Note: the PDK is modified. The flow below ran on IHP SG13G2 with a modified .lib file, in which the cells' delays, pin capacitances and power were randomly rescaled. The results are therefore not those of the original IHP SG13G2. The other PDK files (.lef, .gds, wire RC) are unchanged.

<file path="config.mk">
export PLATFORM = ihp-sg13g2
export DESIGN_NAME = ls_buffer
export DESIGN_NICKNAME = d
export VERILOG_FILES = /design/src/rtl/ls_buffer.sv
export SDC_FILE = /design/constraint.sdc
export NUM_CORES = 2
export LEC_CHECK = 0
export ABC_AREA = 1
export BUFFER_PORTS_ARGS = -buffer_cell sg13g2_buf_4
export CORE_MARGIN = 20
export CORE_UTILIZATION = 26
export DETAILED_ROUTE_END_ITERATION = 7
export GPL_ROUTABILITY_DRIVEN = 0
export GPL_TIMING_DRIVEN = 1
export LIB_FILES = /design/modified/sg13g2_stdcell_typ_1p20V_25C.lib
export PLACE_DENSITY_LB_ADDON = 0.2
export SETUP_SLACK_MARGIN = 0.2
export SYNTH_ARGS = -nofsm -noshare
export SYNTH_HDL_FRONTEND = slang
export SYNTH_SLANG_ARGS = --single-unit
</file>
<file path="constraint.sdc">
create_clock -name clk -period 2.5 [get_ports clk]
set_input_delay 0.375 -clock clk [delete_from_list [all_inputs] [get_ports clk]]
set_output_delay 0.375 -clock clk [all_outputs]
set_load 0.03 [all_outputs]
</file>
<file path="src/rtl/ls_buffer.sv">
// -----------------------------------------------------------------------------
// ls_buffer
//
// Load/store buffer for the out-of-order core. Memory ops arrive from the
// decoder, wait in a circular queue for their base/store-data operands
// (captured from the ALU CDB and from this block's own load CDB), and issue
// strictly in program order, one at a time, to the memory controller. Loads
// broadcast their extended result on ls_cdb. Stores issue only after the ROB
// commits their tag. A flush keeps the committed stores at the head and
// drops everything behind them.
//
// Ports:
//   clk, rst_n                  clock, asynchronous active-low reset
//   ena                         global stall when low (handshake still sampled)
//   in_flush                    misbranch flush
//   in_alloc_*                  decoder allocation (op, tag, imm, operands)
//   out_full                    registered: no allocation next cycle
//   in_cdb_rob_tag/value        ALU CDB broadcast
//   in_committed_rob_tag        store commit from the ROB (0 = none)
//   out_mem_*                   registered memory request
//   in_mem_done/rdata           completion pulse and raw read data
//   out_ls_cdb_rob_tag/value    registered load result pulse (tag 0 = idle)
//
// Configuration macro:
//   LSB_DEBUG_EN  when defined, adds registered debug_count (occupancy) and
//                 debug_head_tag (head rob_tag, 0 when empty) outputs.
// -----------------------------------------------------------------------------
module ls_buffer #(
  parameter int DEPTH = 8,
  parameter int ROB_W = 4,
  parameter int XLEN  = 32
) (
  input  logic             clk,
  input  logic             rst_n,
  input  logic             ena,
  input  logic             in_flush,
  input  logic             in_alloc_ena,
  input  logic             in_alloc_is_store,
  input  logic [2:0]       in_alloc_funct3,
  input  logic [ROB_W-1:0] in_alloc_rob_tag,
  input  logic [XLEN-1:0]  in_alloc_imm,
  input  logic [ROB_W-1:0] in_alloc_q1,
  input  logic [XLEN-1:0]  in_alloc_v1,
  input  logic [ROB_W-1:0] in_alloc_q2,
  input  logic [XLEN-1:0]  in_alloc_v2,
  output logic             out_full,
  input  logic [ROB_W-1:0] in_cdb_rob_tag,
  input  logic [XLEN-1:0]  in_cdb_value,
  input  logic [ROB_W-1:0] in_committed_rob_tag,
  output logic             out_mem_req,
  output logic             out_mem_we,
  output logic [XLEN-1:0]  out_mem_addr,
  output logic [XLEN-1:0]  out_mem_wdata,
  output logic [1:0]       out_mem_size,
  input  logic             in_mem_done,
  input  logic [XLEN-1:0]  in_mem_rdata,
  output logic [ROB_W-1:0] out_ls_cdb_rob_tag,
  output logic [XLEN-1:0]  out_ls_cdb_value
`ifdef LSB_DEBUG_EN
  ,
  output logic [$clog2(DEPTH):0] debug_count,
  output logic [ROB_W-1:0]       debug_head_tag
`endif
);

  localparam int PTR_W = $clog2(DEPTH);
  localparam int CNT_W = PTR_W + 1;

  localparam logic [ROB_W-1:0] TAG_NONE   = {ROB_W{1'b0}};
  localparam logic [XLEN-1:0]  XLEN_ZERO  = {XLEN{1'b0}};
  localparam logic [CNT_W-1:0] CNT_ZERO   = {CNT_W{1'b0}};
  localparam logic [CNT_W-1:0] CNT_FULL   = CNT_W'(DEPTH);
  localparam logic [CNT_W-1:0] CNT_ALMOST = CNT_W'(DEPTH - 1);
  localparam logic [PTR_W-1:0] PTR_ZERO   = {PTR_W{1'b0}};

  typedef enum logic [0:0] {
    ST_IDLE = 1'b0,
    ST_WAIT = 1'b1
  } state_e;

  // A waiting operand tag matches a broadcast; tag 0 never matches.
  function automatic logic tag_hit(input logic [ROB_W-1:0] q, input logic [ROB_W-1:0] t);
    return (q != TAG_NONE) && (q == t);
  endfunction

  // Sign/zero-extend raw read data by RV32 load funct3.
  function automatic logic [XLEN-1:0] load_extend(input logic [2:0] f3, input logic [XLEN-1:0] raw);
    case (f3)
      3'b000:  return {{(XLEN-8){raw[7]}}, raw[7:0]};
      3'b001:  return {{(XLEN-16){raw[15]}}, raw[15:0]};
      3'b100:  return {{(XLEN-8){1'b0}}, raw[7:0]};
      3'b101:  return {{(XLEN-16){1'b0}}, raw[15:0]};
      default: return raw;
    endcase
  endfunction

  // Keep only the bytes the store writes, LSB-aligned.
  function automatic logic [XLEN-1:0] store_align(input logic [1:0] sz, input logic [XLEN-1:0] v);
    case (sz)
      2'b00:   return {{(XLEN-8){1'b0}}, v[7:0]};
      2'b01:   return {{(XLEN-16){1'b0}}, v[15:0]};
      default: return v;
    endcase
  endfunction

  // Entry storage
  logic             busy_r      [DEPTH];
  logic             is_store_r  [DEPTH];
  logic [2:0]       funct3_r    [DEPTH];
  logic [ROB_W-1:0] rob_tag_r   [DEPTH];
  logic [XLEN-1:0]  imm_r       [DEPTH];
  logic [ROB_W-1:0] q1_r        [DEPTH];
  logic [XLEN-1:0]  v1_r        [DEPTH];
  logic [ROB_W-1:0] q2_r        [DEPTH];
  logic [XLEN-1:0]  v2_r        [DEPTH];
  logic             committed_r [DEPTH];

  logic [PTR_W-1:0] head_r;
  logic [PTR_W-1:0] tail_r;
  logic [CNT_W-1:0] count_r;

  state_e           fsm_r;
  logic             squash_r;          // in-flight load was flushed
  logic             done_pend_r;       // completion seen while stalled
  logic [XLEN-1:0]  rdata_pend_r;
  logic             inflight_is_store_r;
  logic [2:0]       inflight_funct3_r;
  logic [ROB_W-1:0] inflight_tag_r;

  logic [DEPTH-1:0] commit_hit_s;
  logic [DEPTH-1:0] keep_s;
  logic [CNT_W-1:0] kept_cnt_s;
  logic             alloc_s;
  logic             done_s;
  logic [XLEN-1:0]  rdata_s;
  logic             pop_s;
  logic             pop_keep_s;
  logic             head_ready_s;
  logic             issue_s;
  logic [PTR_W-1:0] head_next_s;
  logic [PTR_W-1:0] tail_next_s;
  logic [CNT_W-1:0] count_next_s;
  logic             full_next_s;

  // Per-entry store commit match for this cycle
  always_comb begin
    commit_hit_s = {DEPTH{1'b0}};
    for (int i = 0; i < DEPTH; i++) begin
      if (busy_r[i] && is_store_r[i] && tag_hit(rob_tag_r[i], in_committed_rob_tag)) begin
        commit_hit_s[i] = 1'b1;
      end else begin
        commit_hit_s[i] = 1'b0;
      end
    end
  end

  // Run of committed stores starting at the head survives a flush
  always_comb begin
    logic             run_v;
    logic [PTR_W-1:0] idx_v;
    keep_s     = {DEPTH{1'b0}};
    kept_cnt_s = CNT_ZERO;
    run_v      = 1'b1;
    idx_v      = PTR_ZERO;
    for (int i = 0; i < DEPTH; i++) begin
      idx_v = head_r + PTR_W'(i);
      if (run_v && (CNT_W'(i) < count_r) && is_store_r[idx_v] &&
          (committed_r[idx_v] || commit_hit_s[idx_v])) begin
        keep_s[idx_v] = 1'b1;
        kept_cnt_s    = kept_cnt_s + CNT_W'(1'b1);
      end else begin
        run_v = 1'b0;
      end
    end
  end

  // Handshake, issue and queue pointer next-state
  always_comb begin
    alloc_s = in_alloc_ena && !in_flush && (count_r != CNT_FULL);
    done_s  = (fsm_r == ST_WAIT) && (in_mem_done || done_pend_r);
    rdata_s = in_mem_done ? in_mem_rdata : rdata_pend_r;
    // A squashed load's entry is already gone, so its completion pops nothing.
    pop_s   = done_s && !squash_r;
    // Under flush only an in-flight store's entry is still in the queue.
    pop_keep_s = pop_s && inflight_is_store_r;

    head_ready_s = (count_r != CNT_ZERO) && busy_r[head_r] && (q1_r[head_r] == TAG_NONE) &&
                   (!is_store_r[head_r] || ((q2_r[head_r] == TAG_NONE) && committed_r[head_r]));
    issue_s = (fsm_r == ST_IDLE) && !in_flush && head_ready_s;

    if (in_flush) begin
      head_next_s  = head_r + PTR_W'(pop_keep_s);
      tail_next_s  = head_r + kept_cnt_s[PTR_W-1:0];
      count_next_s = kept_cnt_s - CNT_W'(pop_keep_s);
    end else begin
      head_next_s  = head_r + PTR_W'(pop_s);
      tail_next_s  = tail_r + PTR_W'(alloc_s);
      count_next_s = count_r + CNT_W'(alloc_s) - CNT_W'(pop_s);
    end
    full_next_s = (count_next_s >= CNT_ALMOST);
  end

  // Queue, entry fields, issue FSM and registered outputs
  always_ff @(posedge clk or negedge rst_n) begin
    if (!rst_n) begin
      head_r              <= PTR_ZERO;
      tail_r              <= PTR_ZERO;
      count_r             <= CNT_ZERO;
      fsm_r               <= ST_IDLE;
      squash_r            <= 1'b0;
      done_pend_r         <= 1'b0;
      rdata_pend_r        <= XLEN_ZERO;
      inflight_is_store_r <= 1'b0;
      inflight_funct3_r   <= 3'b000;
      inflight_tag_r      <= TAG_NONE;
      out_full            <= 1'b0;
      out_mem_req         <= 1'b0;
      out_mem_we          <= 1'b0;
      out_mem_addr        <= XLEN_ZERO;
      out_mem_wdata       <= XLEN_ZERO;
      out_mem_size        <= 2'b00;
      out_ls_cdb_rob_tag  <= TAG_NONE;
      out_ls_cdb_value    <= XLEN_ZERO;
      for (int j = 0; j < DEPTH; j++) begin
        busy_r[j]      <= 1'b0;
        is_store_r[j]  <= 1'b0;
        funct3_r[j]    <= 3'b000;
        rob_tag_r[j]   <= TAG_NONE;
        imm_r[j]       <= XLEN_ZERO;
        q1_r[j]        <= TAG_NONE;
        v1_r[j]        <= XLEN_ZERO;
        q2_r[j]        <= TAG_NONE;
        v2_r[j]        <= XLEN_ZERO;
        committed_r[j] <= 1'b0;
      end
    end else begin
      // The load result is a single-cycle pulse even while stalled.
      out_ls_cdb_rob_tag <= TAG_NONE;
      out_ls_cdb_value   <= XLEN_ZERO;

      if (ena) begin
        head_r   <= head_next_s;
        tail_r   <= tail_next_s;
        count_r  <= count_next_s;
        out_full <= full_next_s;

        for (int j = 0; j < DEPTH; j++) begin
          if (busy_r[j] && tag_hit(q1_r[j], in_cdb_rob_tag)) begin
            q1_r[j] <= TAG_NONE;
            v1_r[j] <= in_cdb_value;
          end else if (busy_r[j] && tag_hit(q1_r[j], out_ls_cdb_rob_tag)) begin
            q1_r[j] <= TAG_NONE;
            v1_r[j] <= out_ls_cdb_value;
          end
          if (busy_r[j] && tag_hit(q2_r[j], in_cdb_rob_tag)) begin
            q2_r[j] <= TAG_NONE;
            v2_r[j] <= in_cdb_value;
          end else if (busy_r[j] && tag_hit(q2_r[j], out_ls_cdb_rob_tag)) begin
            q2_r[j] <= TAG_NONE;
            v2_r[j] <= out_ls_cdb_value;
          end
          if (commit_hit_s[j]) begin
            committed_r[j] <= 1'b1;
          end
          if (in_flush) begin
            busy_r[j] <= keep_s[j] && !(pop_keep_s && (head_r == PTR_W'(j)));
          end else if (pop_s && (head_r == PTR_W'(j))) begin
            busy_r[j] <= 1'b0;
          end
        end

        // Allocation captures a coincident broadcast so it is never missed.
        if (alloc_s) begin
          busy_r[tail_r]      <= 1'b1;
          is_store_r[tail_r]  <= in_alloc_is_store;
          funct3_r[tail_r]    <= in_alloc_funct3;
          rob_tag_r[tail_r]   <= in_alloc_rob_tag;
          imm_r[tail_r]       <= in_alloc_imm;
          committed_r[tail_r] <= 1'b0;
          if (tag_hit(in_alloc_q1, in_cdb_rob_tag)) begin
            q1_r[tail_r] <= TAG_NONE;
            v1_r[tail_r] <= in_cdb_value;
          end else if (tag_hit(in_alloc_q1, out_ls_cdb_rob_tag)) begin
            q1_r[tail_r] <= TAG_NONE;
            v1_r[tail_r] <= out_ls_cdb_value;
          end else begin
            q1_r[tail_r] <= in_alloc_q1;
            v1_r[tail_r] <= in_alloc_v1;
          end
          if (tag_hit(in_alloc_q2, in_cdb_rob_tag)) begin
            q2_r[tail_r] <= TAG_NONE;
            v2_r[tail_r] <= in_cdb_value;
          end else if (tag_hit(in_alloc_q2, out_ls_cdb_rob_tag)) begin
            q2_r[tail_r] <= TAG_NONE;
            v2_r[tail_r] <= out_ls_cdb_value;
          end else begin
            q2_r[tail_r] <= in_alloc_q2;
            v2_r[tail_r] <= in_alloc_v2;
          end
        end

        case (fsm_r)
          ST_IDLE: begin
            if (issue_s) begin
              out_mem_req         <= 1'b1;
              out_mem_we          <= is_store_r[head_r];
              out_mem_addr        <= v1_r[head_r] + imm_r[head_r];
              out_mem_wdata       <= store_align(funct3_r[head_r][1:0], v2_r[head_r]);
              out_mem_size        <= funct3_r[head_r][1:0];
              inflight_is_store_r <= is_store_r[head_r];
              inflight_funct3_r   <= funct3_r[head_r];
              inflight_tag_r      <= rob_tag_r[head_r];
              squash_r            <= 1'b0;
              fsm_r               <= ST_WAIT;
            end
          end
          ST_WAIT: begin
            if (done_s) begin
              out_mem_req <= 1'b0;
              out_mem_we  <= 1'b0;
              done_pend_r <= 1'b0;
              squash_r    <= 1'b0;
              fsm_r       <= ST_IDLE;
              if (!inflight_is_store_r && !squash_r && !in_flush) begin
                out_ls_cdb_rob_tag <= inflight_tag_r;
                out_ls_cdb_value   <= load_extend(inflight_funct3_r, rdata_s);
              end
            end else if (in_flush && !inflight_is_store_r) begin
              squash_r <= 1'b1;
            end
          end
          default: begin
            out_mem_req <= 1'b0;
            fsm_r       <= ST_IDLE;
          end
        endcase
      end else begin
        // Stalled: remember a completion so the handshake is not lost.
        if ((fsm_r == ST_WAIT) && in_mem_done) begin
          done_pend_r  <= 1'b1;
          rdata_pend_r <= in_mem_rdata;
        end
      end
    end
  end

`ifdef LSB_DEBUG_EN
  logic [ROB_W-1:0] head_tag_next_s;

  // Head tag after this cycle, including an allocation into an empty queue
  always_comb begin
    if (count_next_s == CNT_ZERO) begin
      head_tag_next_s = TAG_NONE;
    end else if (alloc_s && (tail_r == head_next_s)) begin
      head_tag_next_s = in_alloc_rob_tag;
    end else begin
      head_tag_next_s = rob_tag_r[head_next_s];
    end
  end

  // Registered debug observation of occupancy and head tag
  always_ff @(posedge clk or negedge rst_n) begin
    if (!rst_n) begin
      debug_count    <= CNT_ZERO;
      debug_head_tag <= TAG_NONE;
    end else if (ena) begin
      debug_count    <= count_next_s;
      debug_head_tag <= head_tag_next_s;
    end
  end
`endif

endmodule

</file>
<file path="ihp-sg13g2_excerpts/config.mk">
# From ihp-sg13g2/config.mk (excerpt)
# The design's config.mk overrides what is set with ?=.
export DONT_USE_CELLS += \
sg13g2_lgcp_1 \
sg13g2_sighold \
sg13g2_slgcp_1 \
sg13g2_dfrbp_2
export IO_PLACER_V ?= Metal2
export IO_PLACER_H ?= Metal3
export MIN_ROUTING_LAYER    ?= Metal2
export MAX_ROUTING_LAYER    ?= Metal5
</file>
<file path="ihp-sg13g2_excerpts/tech.lef">
# From ihp-sg13g2/lef/sg13g2_tech.lef (excerpt)
LAYER Metal1
  TYPE ROUTING ;
  DIRECTION HORIZONTAL ;
  PITCH 0.42 ;
  WIDTH 0.16 ;
END Metal1
LAYER Metal2
  TYPE ROUTING ;
  DIRECTION VERTICAL ;
  PITCH 0.48 ;
  WIDTH 0.20 ;
END Metal2
LAYER Metal3
  TYPE ROUTING ;
  DIRECTION HORIZONTAL ;
  PITCH 0.42 ;
  WIDTH 0.20 ;
END Metal3
LAYER Metal4
  TYPE ROUTING ;
  DIRECTION VERTICAL ;
  PITCH 0.48 ;
  WIDTH 0.20 ;
END Metal4
LAYER Metal5
  TYPE ROUTING ;
  DIRECTION HORIZONTAL ;
  PITCH 0.42 ;
  WIDTH 0.20 ;
END Metal5
# From ihp-sg13g2/lef/sg13g2_stdcell.lef (excerpt)
SITE CoreSite
  CLASS CORE ;
  SIZE 0.48 BY 3.78 ;
END CoreSite
</file>
<file path="ihp-sg13g2_excerpts/setRC.tcl">
# From ihp-sg13g2/setRC.tcl (excerpt)
# Resistance in kohm and capacitance in pF, per um of wire. Final timing uses extracted values instead.
set_layer_rc -layer Metal2 -resistance 2.53519E-03 -capacitance 1.69121E-04
set_layer_rc -layer Metal3 -resistance 1.54329E-03 -capacitance 1.82832E-04
set_layer_rc -layer Metal4 -resistance 6.31424E-04 -capacitance 1.66454E-04
set_layer_rc -layer Metal5 -resistance 6.84051E-04 -capacitance 8.57431E-05
set_wire_rc -signal -resistance 2.07259E-03 -capacitance 1.73072E-04
set_wire_rc -clock -resistance 2.48603E-03 -capacitance 1.44812E-04
</file>
<file path="ihp-sg13g2_excerpts/modified/cells.lib">
/* modified .lib: these are not the original PDK's values */
/* An excerpt, not the whole library; the values are the modified ones that the flow read. It holds,
   for a selection of cell families, the type with the most instances after synthesis. Some cells of
   the worst setup path after layout are included. Delay tables are given for some arcs of that
   path, cut to the rows and columns near its slews and loads. Where several tables fit an arc's
   edges, the slowest sets its delay; tables that set no delay on this path are left out. The other
   tables are samples, cut to their first index points. Other cells, attributes and tables are
   omitted. */
/* /design/modified/sg13g2_stdcell_typ_1p20V_25C.lib (modified) */
library (sg13g2_stdcell_typ_1p20V_25C) {
  delay_model : table_lookup;
  capacitive_load_unit (1,pf);
  leakage_power_unit : "1pW";
  time_unit : "1ns";
  voltage_unit : "1V";
  nom_voltage : 1.2;
  power_lut_template (POWER_7x7ds1) {
    variable_1 : input_transition_time;
    variable_2 : total_output_net_capacitance;
  }
  lu_table_template (TIMING_DELAY_7x7ds1) {
    variable_1 : input_net_transition;
    variable_2 : total_output_net_capacitance;
  }
  power_lut_template (passive_POWER_7x1ds1) {
    variable_1 : input_transition_time;
  }
  cell (sg13g2_a21oi_1) {
    area : 9.072;
    cell_leakage_power : 193.466;
    pin (Y) {
      direction : "output";
      function : "!((A1*A2)+B1)";
      internal_power () {
        related_pin : "B1";
        rise_power (POWER_7x7ds1) {
          index_1 ("0.0186, 0.0966");
          index_2 ("0.001, 0.0234, 0.039");
          values ( \
            "0.00257959, 0.00309428, 0.0030468", \
            "0.00251122, 0.00280801, 0.00286326" \
          );
        }
      }
    }
    pin (A1) {
      direction : "input";
      capacitance : 0.00268239;
      rise_capacitance : 0.00265747;
      fall_capacitance : 0.00270731;
    }
    pin (A2) {
      direction : "input";
      capacitance : 0.00271405;
      rise_capacitance : 0.00275528;
      fall_capacitance : 0.00267281;
    }
    pin (B1) {
      direction : "input";
      capacitance : 0.00256168;
      rise_capacitance : 0.00262443;
      fall_capacitance : 0.00249893;
    }
  }
  cell (sg13g2_a221oi_1) {
    area : 14.5152;
    pin (Y) {
      direction : "output";
      function : "!((A1*A2)+(B1*B2)+C1)";
      timing () {
        related_pin : "B1";
        timing_sense : negative_unate;
        timing_type : combinational;
        when : "(A1 * !A2 * B2 * !C1)";
        cell_fall (TIMING_DELAY_7x7ds1) {
          index_1 ("0.0966, 0.174");
          index_2 ("0.001, 0.0234");
          values ( \
            "0.0463411, 0.10972", \
            "0.0583859, 0.132132" \
          );
        }
      }
    }
    pin (A1) {
      direction : "input";
      capacitance : 0.00264023;
      rise_capacitance : 0.00261771;
      fall_capacitance : 0.00266275;
    }
    pin (A2) {
      direction : "input";
      capacitance : 0.0026722;
      rise_capacitance : 0.00271518;
      fall_capacitance : 0.00262923;
    }
    pin (B1) {
      direction : "input";
      capacitance : 0.00260283;
      rise_capacitance : 0.00259543;
      fall_capacitance : 0.00261024;
    }
    pin (B2) {
      direction : "input";
      capacitance : 0.00268833;
      rise_capacitance : 0.00274587;
      fall_capacitance : 0.00263079;
    }
    pin (C1) {
      direction : "input";
      capacitance : 0.00254175;
      rise_capacitance : 0.0026107;
      fall_capacitance : 0.0024728;
    }
  }
  cell (sg13g2_and2_1) {
    area : 9.072;
    cell_leakage_power : 184.397;
    pin (X) {
      direction : "output";
      function : "(A*B)";
      timing () {
        related_pin : "A";
        timing_sense : positive_unate;
        timing_type : combinational;
        cell_rise (TIMING_DELAY_7x7ds1) {
          index_1 ("0.0186, 0.0966, 0.174");
          index_2 ("0.001, 0.0234");
          values ( \
            "0.0364636, 0.0742951", \
            "0.054168, 0.0925348", \
            "0.065786, 0.104607" \
          );
        }
      }
    }
    pin (A) {
      direction : "input";
      capacitance : 0.0022883;
      rise_capacitance : 0.00228993;
      fall_capacitance : 0.00228667;
    }
    pin (B) {
      direction : "input";
      capacitance : 0.00228251;
      rise_capacitance : 0.00233055;
      fall_capacitance : 0.00223447;
    }
  }
  cell (sg13g2_buf_1) {
    area : 7.2576;
    cell_leakage_power : 183.126;
    pin (X) {
      direction : "output";
      function : "A";
    }
    pin (A) {
      direction : "input";
      capacitance : 0.00235393;
      rise_capacitance : 0.00238444;
      fall_capacitance : 0.00232341;
    }
  }
  cell (sg13g2_buf_8) {
    area : 23.5872;
    pin (X) {
      direction : "output";
      function : "A";
      timing () {
        related_pin : "A";
        timing_sense : positive_unate;
        timing_type : combinational;
        cell_fall (TIMING_DELAY_7x7ds1) {
          index_1 ("0.3294, 0.6408");
          index_2 ("0.001, 0.1872, 0.312");
          values ( \
            "0.155854, 0.227445, 0.262222", \
            "0.203327, 0.284097, 0.319523" \
          );
        }
      }
    }
    pin (A) {
      direction : "input";
      capacitance : 0.00890841;
      rise_capacitance : 0.0090572;
      fall_capacitance : 0.00875963;
    }
  }
  cell (sg13g2_dfrbpq_1) {
    area : 48.9888;
    cell_leakage_power : 653.46;
    pin (Q) {
      direction : "output";
      function : "IQ";
      timing () {
        related_pin : "CLK";
        timing_sense : non_unate;
        timing_type : rising_edge;
        cell_rise (TIMING_DELAY_7x7ds1) {
          index_1 ("0.0186, 0.0966");
          index_2 ("0.039, 0.0648, 0.108, 0.18");
          values ( \
            "0.222492, 0.282863, 0.383279, 0.550587", \
            "0.254633, 0.314703, 0.415184, 0.5826" \
          );
        }
      }
    }
    pin (CLK) {
      direction : "input";
      capacitance : 0.00243732;
      rise_capacitance : 0.00261303;
      fall_capacitance : 0.00223232;
      internal_power () {
        rise_power (passive_POWER_7x1ds1) {
          index_1 ("0.0186, 0.0966");
          values ( \
            "0.0119305, 0.0115133" \
          );
        }
      }
    }
    pin (D) {
      direction : "input";
      capacitance : 0.00124927;
      rise_capacitance : 0.00124039;
      fall_capacitance : 0.00125815;
    }
    pin (RESET_B) {
      direction : "input";
      capacitance : 0.00447626;
      rise_capacitance : 0.004485;
      fall_capacitance : 0.00446897;
    }
    ff (IQ,IQN) {
      clear : "RESET_B'";
      clocked_on : "CLK";
      next_state : "D";
    }
  }
  cell (sg13g2_inv_1) {
    area : 5.4432;
    cell_leakage_power : 107.735;
    pin (Y) {
      direction : "output";
      function : "!(A)";
      timing () {
        related_pin : "A";
        timing_sense : negative_unate;
        timing_type : combinational;
        cell_rise (TIMING_DELAY_7x7ds1) {
          index_1 ("0.174, 0.3294");
          index_2 ("0.001, 0.0234");
          values ( \
            "0.0479755, 0.156199", \
            "0.0596065, 0.206694" \
          );
        }
      }
    }
    pin (A) {
      direction : "input";
      capacitance : 0.00321154;
      rise_capacitance : 0.0032695;
      fall_capacitance : 0.0031536;
    }
  }
  cell (sg13g2_mux2_1) {
    area : 18.144;
    cell_leakage_power : 413.85;
    pin (X) {
      direction : "output";
      function : "(!S*A0)+(S*A1)";
      timing () {
        related_pin : "A0";
        timing_sense : positive_unate;
        timing_type : combinational;
        cell_rise (TIMING_DELAY_7x7ds1) {
          index_1 ("0.0186, 0.0966");
          index_2 ("0.001, 0.0234, 0.039");
          values ( \
            "0.0513233, 0.0972002, 0.126037", \
            "0.0743939, 0.120487, 0.149386" \
          );
        }
      }
    }
    pin (A0) {
      direction : "input";
      capacitance : 0.00289177;
      rise_capacitance : 0.00293593;
      fall_capacitance : 0.0028476;
    }
    pin (A1) {
      direction : "input";
      capacitance : 0.00299999;
      rise_capacitance : 0.00304398;
      fall_capacitance : 0.00295601;
    }
    pin (S) {
      direction : "input";
      capacitance : 0.00525232;
      rise_capacitance : 0.00530045;
      fall_capacitance : 0.00520419;
    }
  }
  cell (sg13g2_nand2_1) {
    area : 7.2576;
    cell_leakage_power : 117.806;
    pin (Y) {
      direction : "output";
      function : "!(A*B)";
      timing () {
        related_pin : "A";
        timing_sense : negative_unate;
        timing_type : combinational;
        cell_rise (TIMING_DELAY_7x7ds1) {
          index_1 ("0.0186, 0.0966");
          index_2 ("0.001, 0.0234");
          values ( \
            "0.0129493, 0.0495104", \
            "0.0249122, 0.0738224" \
          );
        }
      }
    }
    pin (A) {
      direction : "input";
      capacitance : 0.00300137;
      rise_capacitance : 0.00304475;
      fall_capacitance : 0.00295799;
    }
    pin (B) {
      direction : "input";
      capacitance : 0.00309724;
      rise_capacitance : 0.00321987;
      fall_capacitance : 0.00297461;
    }
  }
  cell (sg13g2_nor2_1) {
    area : 7.2576;
    cell_leakage_power : 120.239;
    pin (Y) {
      direction : "output";
      function : "!(A+B)";
    }
    pin (A) {
      direction : "input";
      capacitance : 0.00343597;
      rise_capacitance : 0.00340376;
      fall_capacitance : 0.00346817;
    }
    pin (B) {
      direction : "input";
      capacitance : 0.00329854;
      rise_capacitance : 0.00338183;
      fall_capacitance : 0.00321523;
    }
  }
  cell (sg13g2_nor3_1) {
    area : 9.072;
    pin (Y) {
      direction : "output";
      function : "!(A+B+C)";
      timing () {
        related_pin : "A";
        timing_sense : negative_unate;
        timing_type : combinational;
        cell_rise (TIMING_DELAY_7x7ds1) {
          index_1 ("0.0186, 0.0966, 0.174");
          index_2 ("0.001, 0.0234");
          values ( \
            "0.0598779, 0.21497", \
            "0.0798252, 0.236328", \
            "0.0919394, 0.253253" \
          );
        }
      }
    }
    pin (A) {
      direction : "input";
      capacitance : 0.00340241;
      rise_capacitance : 0.00335625;
      fall_capacitance : 0.00344856;
    }
    pin (B) {
      direction : "input";
      capacitance : 0.00341515;
      rise_capacitance : 0.00340429;
      fall_capacitance : 0.00342602;
    }
    pin (C) {
      direction : "input";
      capacitance : 0.0032756;
      rise_capacitance : 0.00336308;
      fall_capacitance : 0.00318811;
    }
  }
  cell (sg13g2_o21ai_1) {
    area : 9.072;
    cell_leakage_power : 241.882;
    pin (Y) {
      direction : "output";
      function : "!((A1+A2)*B1)";
      timing () {
        related_pin : "B1";
        timing_sense : negative_unate;
        timing_type : combinational;
        when : "(!A1 * A2)";
        cell_fall (TIMING_DELAY_7x7ds1) {
          index_1 ("0.0186, 0.0966");
          index_2 ("0.001, 0.0234");
          values ( \
            "0.0192355, 0.0790152", \
            "0.0323308, 0.10389" \
          );
        }
      }
      internal_power () {
        related_pin : "B1";
        rise_power (POWER_7x7ds1) {
          index_1 ("0.0186, 0.0966, 0.174");
          index_2 ("0.001, 0.0234");
          values ( \
            "0.00167436, 0.0021821", \
            "0.00152273, 0.00194875", \
            "0.00166932, 0.00180573" \
          );
        }
      }
    }
    pin (A1) {
      direction : "input";
      capacitance : 0.00367499;
      rise_capacitance : 0.00377596;
      fall_capacitance : 0.00357402;
    }
    pin (A2) {
      direction : "input";
      capacitance : 0.00364125;
      rise_capacitance : 0.00384502;
      fall_capacitance : 0.00343749;
    }
    pin (B1) {
      direction : "input";
      capacitance : 0.0034985;
      rise_capacitance : 0.00359659;
      fall_capacitance : 0.00340041;
    }
  }
  cell (sg13g2_or2_1) {
    area : 9.072;
    cell_leakage_power : 290.684;
    pin (X) {
      direction : "output";
      function : "(A+B)";
      timing () {
        related_pin : "A";
        timing_sense : positive_unate;
        timing_type : combinational;
        cell_rise (TIMING_DELAY_7x7ds1) {
          index_1 ("0.0186, 0.0966");
          index_2 ("0.001, 0.0234");
          values ( \
            "0.0332564, 0.0721812", \
            "0.0551829, 0.0944165" \
          );
        }
      }
    }
    pin (A) {
      direction : "input";
      capacitance : 0.002765;
      rise_capacitance : 0.00275442;
      fall_capacitance : 0.00277557;
    }
    pin (B) {
      direction : "input";
      capacitance : 0.00257277;
      rise_capacitance : 0.00263084;
      fall_capacitance : 0.0025147;
    }
  }
  cell (sg13g2_xor2_1) {
    area : 14.5152;
    cell_leakage_power : 299.404;
    pin (X) {
      direction : "output";
      function : "(A^B)";
      timing () {
        related_pin : "A";
        timing_sense : non_unate;
        timing_type : combinational;
        cell_fall (TIMING_DELAY_7x7ds1) {
          index_1 ("0.0966, 0.174, 0.3294");
          index_2 ("0.001, 0.0234");
          values ( \
            "0.0586436, 0.141089", \
            "0.0738626, 0.166935", \
            "0.0950392, 0.209603" \
          );
        }
      }
    }
    pin (A) {
      direction : "input";
      capacitance : 0.00620489;
      rise_capacitance : 0.00627874;
      fall_capacitance : 0.00613103;
    }
    pin (B) {
      direction : "input";
      capacitance : 0.00554646;
      rise_capacitance : 0.00563411;
      fall_capacitance : 0.00545881;
    }
  }
}
</file>
(results with the modified .lib)
The excerpt's cells in the synthesized netlist
{"cell_type": "o21ai_1", "n": 1166, "total_area_um2": 10578.0}
{"cell_type": "dfrbpq_1", "n": 1068, "total_area_um2": 52320.0}
{"cell_type": "nand2_1", "n": 982, "total_area_um2": 7127.0}
{"cell_type": "a21oi_1", "n": 976, "total_area_um2": 8854.3}
{"cell_type": "nor2_1", "n": 782, "total_area_um2": 5675.4}
{"cell_type": "buf_1", "n": 777, "total_area_um2": 5639.2}
{"cell_type": "inv_1", "n": 708, "total_area_um2": 3853.8}
{"cell_type": "nor3_1", "n": 182, "total_area_um2": 1651.1}
{"cell_type": "a221oi_1", "n": 100, "total_area_um2": 1451.5}
{"cell_type": "xor2_1", "n": 70, "total_area_um2": 1016.1}
{"cell_type": "and2_1", "n": 60, "total_area_um2": 544.3}
{"cell_type": "buf_8", "n": 23, "total_area_um2": 542.5}
{"cell_type": "or2_1", "n": 16, "total_area_um2": 145.2}
{"cell_type": "mux2_1", "n": 15, "total_area_um2": 272.2}
{"cell_type": "other types (26)", "n": 1520, "total_area_um2": 16773.0}
{"cell_type": "total", "n": 8445, "total_area_um2": 116443.4}

Cell delays on the worst setup path of the routed design
Extracted parasitics: loads include the wires, and delays are computed at the effective capacitance, not at the whole load.
{"block": "layout_launch", "path_type": "register to register", "launch_clock_arrival_ns": 0.4414}
{"cell_type": "dfrbpq_1", "pins": "CLK -> Q", "edges": "rise -> rise", "input_wire_delay_ns": 0.0000, "input_slew_ns": 0.0234, "load_cap_pF": 0.0810, "cell_delay_ns": 0.3210, "out_arrival_ns": 0.7625}
{"cell_type": "buf_2", "pins": "A -> X", "edges": "rise -> rise", "input_wire_delay_ns": 0.0017, "input_slew_ns": 0.2777, "load_cap_pF": 0.0874, "cell_delay_ns": 0.2635, "out_arrival_ns": 1.0276}
{"cell_type": "xor2_1", "pins": "A -> X", "edges": "rise -> fall", "input_wire_delay_ns": 0.0015, "input_slew_ns": 0.1790, "load_cap_pF": 0.0039, "cell_delay_ns": 0.0867, "out_arrival_ns": 1.1159}
{"cell_type": "nor3_1", "pins": "A -> Y", "edges": "fall -> rise", "input_wire_delay_ns": 0.0000, "input_slew_ns": 0.0488, "load_cap_pF": 0.0040, "cell_delay_ns": 0.0885, "out_arrival_ns": 1.2044}
{"cell_type": "nand2_1", "pins": "A -> Y", "edges": "rise -> fall", "input_wire_delay_ns": 0.0000, "input_slew_ns": 0.0706, "load_cap_pF": 0.1237, "cell_delay_ns": 0.3131, "out_arrival_ns": 1.5175}
{"cell_type": "buf_8", "pins": "A -> X", "edges": "fall -> fall", "input_wire_delay_ns": 0.0133, "input_slew_ns": 0.3973, "load_cap_pF": 0.0492, "cell_delay_ns": 0.1846, "out_arrival_ns": 1.7154}
{"cell_type": "buf_1", "pins": "A -> X", "edges": "fall -> fall", "input_wire_delay_ns": 0.0024, "input_slew_ns": 0.0463, "load_cap_pF": 0.0246, "cell_delay_ns": 0.1191, "out_arrival_ns": 1.8369}
{"cell_type": "buf_1", "pins": "A -> X", "edges": "fall -> fall", "input_wire_delay_ns": 0.0001, "input_slew_ns": 0.0800, "load_cap_pF": 0.0251, "cell_delay_ns": 0.1343, "out_arrival_ns": 1.9713}
{"cell_type": "nand2_1", "pins": "A -> Y", "edges": "fall -> rise", "input_wire_delay_ns": 0.0003, "input_slew_ns": 0.0816, "load_cap_pF": 0.0080, "cell_delay_ns": 0.0371, "out_arrival_ns": 2.0087}
{"cell_type": "o21ai_1", "pins": "B1 -> Y", "edges": "rise -> fall", "input_wire_delay_ns": 0.0001, "input_slew_ns": 0.0297, "load_cap_pF": 0.0043, "cell_delay_ns": 0.0300, "out_arrival_ns": 2.0388}
{"cell_type": "nand2_1", "pins": "A -> Y", "edges": "fall -> rise", "input_wire_delay_ns": 0.0000, "input_slew_ns": 0.0534, "load_cap_pF": 0.0048, "cell_delay_ns": 0.0254, "out_arrival_ns": 2.0642}
{"cell_type": "nand2_1", "pins": "A -> Y", "edges": "rise -> fall", "input_wire_delay_ns": 0.0000, "input_slew_ns": 0.0285, "load_cap_pF": 0.0642, "cell_delay_ns": 0.1676, "out_arrival_ns": 2.2318}
{"cell_type": "inv_1", "pins": "A -> Y", "edges": "fall -> rise", "input_wire_delay_ns": 0.0015, "input_slew_ns": 0.2078, "load_cap_pF": 0.0197, "cell_delay_ns": 0.1477, "out_arrival_ns": 2.3810}
{"cell_type": "a221oi_1", "pins": "B1 -> Y", "edges": "rise -> fall", "input_wire_delay_ns": 0.0001, "input_slew_ns": 0.1258, "load_cap_pF": 0.0035, "cell_delay_ns": 0.0584, "out_arrival_ns": 2.4395}
{"cell_type": "a21o_1", "pins": "B1 -> X", "edges": "fall -> fall", "input_wire_delay_ns": 0.0000, "input_slew_ns": 0.0541, "load_cap_pF": 0.0020, "cell_delay_ns": 0.0646, "out_arrival_ns": 2.5042}
{"block": "layout_capture", "arrival_ns": 2.5042, "required_time_ns": 2.8529, "setup_slack_ns": 0.3487}

(results with the modified .lib)
==> metrics.cfg <==
[sta]
worstMarginPinSlew_ps=843.8
fin_crit_ps=2151
fanout_violations=1
timing.final.ws_setup_ps=348.7
fin_crit_sh_pct=86.05
slew_headroom_pct=66.35
rsz0062_at_grt=true
setup_violations=0
maxSlewViolCount=0
hold_viol=0
fin_tns_setup_ps=0
skew_ps=25.56
fmax_mhz=464.8

[pwr]
p_sw_mw=26.66
p_per_area_mw_per_mm2=620.8
clock_power_share_pct=20.6
share_comb_of_total_power_pct=31.6
power.leakage_nw=30790
vdd_ir_drop_max_mv=21.33
p_seq_share_pct=47.7
p_sw_share_pct=32.23
internal_power_mw=56.03

[min_path]
hp-class=in -> async

[drt]
metal2_length_um=197500
vias_per_cell=7.295
vias=68510
wl_um=454100
dr_wl_metal3_um=222100
drt_first_pass_iters=5
metal4WireLength_um=32480
ant_nets=0
wl_per_cell_um=48.36
route.detailed.drc=0
drtIter0Drc=5692

[global_routing]
grt_pass1_vias=66120
grt_first_pass_wirelength_um=616100
gr-usage-metal4_pct=1.126
metal3_usage_pct=19.94
grt-busiest-layer=Metal2
grt_usage_pct=11.21
overflow=0
grt_antenna_before_repair=4
grt_util_metal2_pct=24.05
grt_max_degree=17

[logic_synthesis]
avgSynthCellArea_um2=13.79
seq_area_frac_synth_pct=44.93
synth_area_mm2=0.1165
syn_inst=8445
ys_seq_elements=1068
ys_warn_count=1
synth.area.top_cells=dfrbpq_1, o21ai_1, a21oi_1
yosys.area.top_type=dfrbpq_1
synth-main-ff-cell=dfrbpq_1
yosysTopAreaCellShare_pct=44.93
ys_types=40
synth.most_common_cell=o21ai_1
synth_commonest_cells=o21ai_1, dfrbpq_1, nand2_1
synth_nets=8635

[status]
violations=fanout limit
status=finished, violations left

[clocking]
cts_sinks=1068
clk_pin_slew_ps=20
clock_path_buffers=4
numCtsBuffers=183
h-tree-depth=5
cts_tree=done
cts.root.buffer_cell=buf_16
clock_latency_ps=450

[setup_path]
crit_path_frequent_cell=nand2_1
critical_path_arrival_ps=2500
crit_fanout=7
crit_required_ps=2850
cp_slowest_stage_delay_ps=320
critPathSlowestCell=dfrbpq_1
crit_type=reg -> reg
crit_path_cell_trace=buf_2 > xor2_1 > nor3_1 > nand2_1 > buf_8 > buf_1 > buf_1 > nand2_1 > o21ai_1 > nand2_1 > nand2_1 > inv_1 > a221oi_1 > a21o_1
crit_path_start_kind=flop
cp-end-kind=flop

[die]
initial_utilization_pct=26.16
num_rows=176
core_area_mm2=0.4452
tap-cell-count=0
die_height_um=709.3
die_area_mm2=0.5031
die_x_um=709.3
num_io_pins=295

[cells_and_area]
design_area_mm2=0.1333
drive_above_1_share_pct=8.285
final_nets=9575
nFillCells=30290
finalNonFillerCells=9391
syn2layout_area_growth_pct=14.42

[place]
hpwl_um=367000
place_area_mm2=0.1237
dp.cells=9134
place_ws_ps=129.4
io_buffers=294

[run]
cap_violations=0

-- cell families after synthesis --
logic type / Yosys count / synth area share, %
muxes: 15 / 0.2337
AOI/OAI and AO/OA: 3133 / 26.39
xor gates and xnor gates: 125 / 1.558
and+or+nand+nor: 2406 / 16.43
buffers and inverters: 1698 / 10.46
DFF: 1068 / 44.93
-- state kept, by name, indices dropped and copies added (netlist names), 3 cells and up --
signal              cells
committed_r             8
out_mem_addr           32
v2_r                  256
funct3_r               24
q2_r                   32
head_r                  3
out_mem_wdata          32
rob_tag_r              32
inflight_tag_r          4
v1_r                  256
is_store_r              8
q1_r                   32
count_r                 4
tail_r                  3
rdata_pend_r           32
imm_r                 256
out_ls_cdb_rob_tag      4
out_ls_cdb_value       32
busy_r                  8
-- per-layer routing --
metal | up-vias | part of all wire (%)
Metal5 | - | 0.45
Metal4 | 137 | 7.2
Metal3 | 3295 | 49
Metal2 | 33360 | 43
Metal1 | 31720 | -
-- power groups by stage --
| stage | clock network [mW] | registers, mW | logic, mW |
|---|---|---|---|
| after detailed placement | 0 | 39.6 | 25.8 |
| after floorplan | 0 | 38.3 | 15.8 |
| after global placement | 0 | 39.6 | 25.6 |
| after global routing | 17.7 | 40.0 | 29.1 |
| final | 17.0 | 39.5 | 26.2 |
| after CTS | 17.0 | 39.4 | 26.0 |
-- critical path: cells and delay by family (launching register included) --
kind	cells	cell delay, ps
AO/OA/AOI/OAI	3	150
XOR/XNOR	1	90
flip-flops	1	320
buffers and inverters	5	840
AND/OR/NAND/NOR	5	640
-- path summary, 6_finish.rpt --
path	end	cells after the start	slack, ps	startpoint
worst max-delay path	v2_r[61]	14	350	out_ls_cdb_rob_tag[3]
worst min-delay path	v1_r[220]	1	160	rst_n
worst max register to register	v2_r[61]	14	350	out_ls_cdb_rob_tag[3]
worst min register to register	rdata_pend_r[23]	2	220	rdata_pend_r[23]
max in group asynchronous	v2_r[93]	5	1350	rst_n
min in group clk	q1_r[21]	3	170	in_alloc_q1[1]
-- stage by stage --
step	hold slack (ps)	utilization, %	power [mW]
after floorplan	201.0	-	54.14
final	164.6	29.94	82.72
after global placement	207.1	27.77	65.13
after global routing	1.128	29.94	86.77
after detailed placement	210.9	27.78	65.38
after CTS	0.3661	29.89	82.47
-- what timing repair did --
action	4_1_cts	5_1_grt
pin swaps	1	7
gates resized for setup	1	20
hold endpoints to repair	79	0
setup buffers	5	16
hold buffers	45	0
setup endpoints to repair	14	49
-- placed cells by master (no fill, tap or decap), types with 4 or more instances in the layout --
cell type	synthesis	routed
a21o_1	92	92
a21oi_1	976	976
a221oi_1	100	100
a22oi_1	798	798
and2_1	60	60
and3_1	5	5
and4_1	26	26
buf_1	777	1151
buf_16	5	189
buf_2	135	166
buf_4	36	328
buf_8	23	42
dfrbpq_1	1068	1065
dlygate4sd3_1	0	45
inv_1	708	707
inv_2	5	4
inv_4	6	8
mux2_1	15	15
nand2_1	982	982
nand2_2	15	15
nand2b_1	46	46
nand3_1	117	117
nand4_1	111	111
nor2_1	782	780
nor2_2	13	15
nor2b_1	15	15
nor3_1	182	182
nor4_1	26	26
o21ai_1	1166	1166
or2_1	16	16
xnor2_1	55	55
xor2_1	70	70
-- cell type report --
cell class / count / area (um^2) / share of cell area [%]
multi-input combinational: 5679 / 51980 / 39.00
inverter: 722 / 4035 / 3.028
sequential: 1068 / 52330 / 39.26
antenna: 1 / 5.443 / 0.004085
timing repair buffer: 1731 / 16320 / 12.25
clock buffer: 190 / 8597 / 6.451
Power figures use the tool's default switching activity.
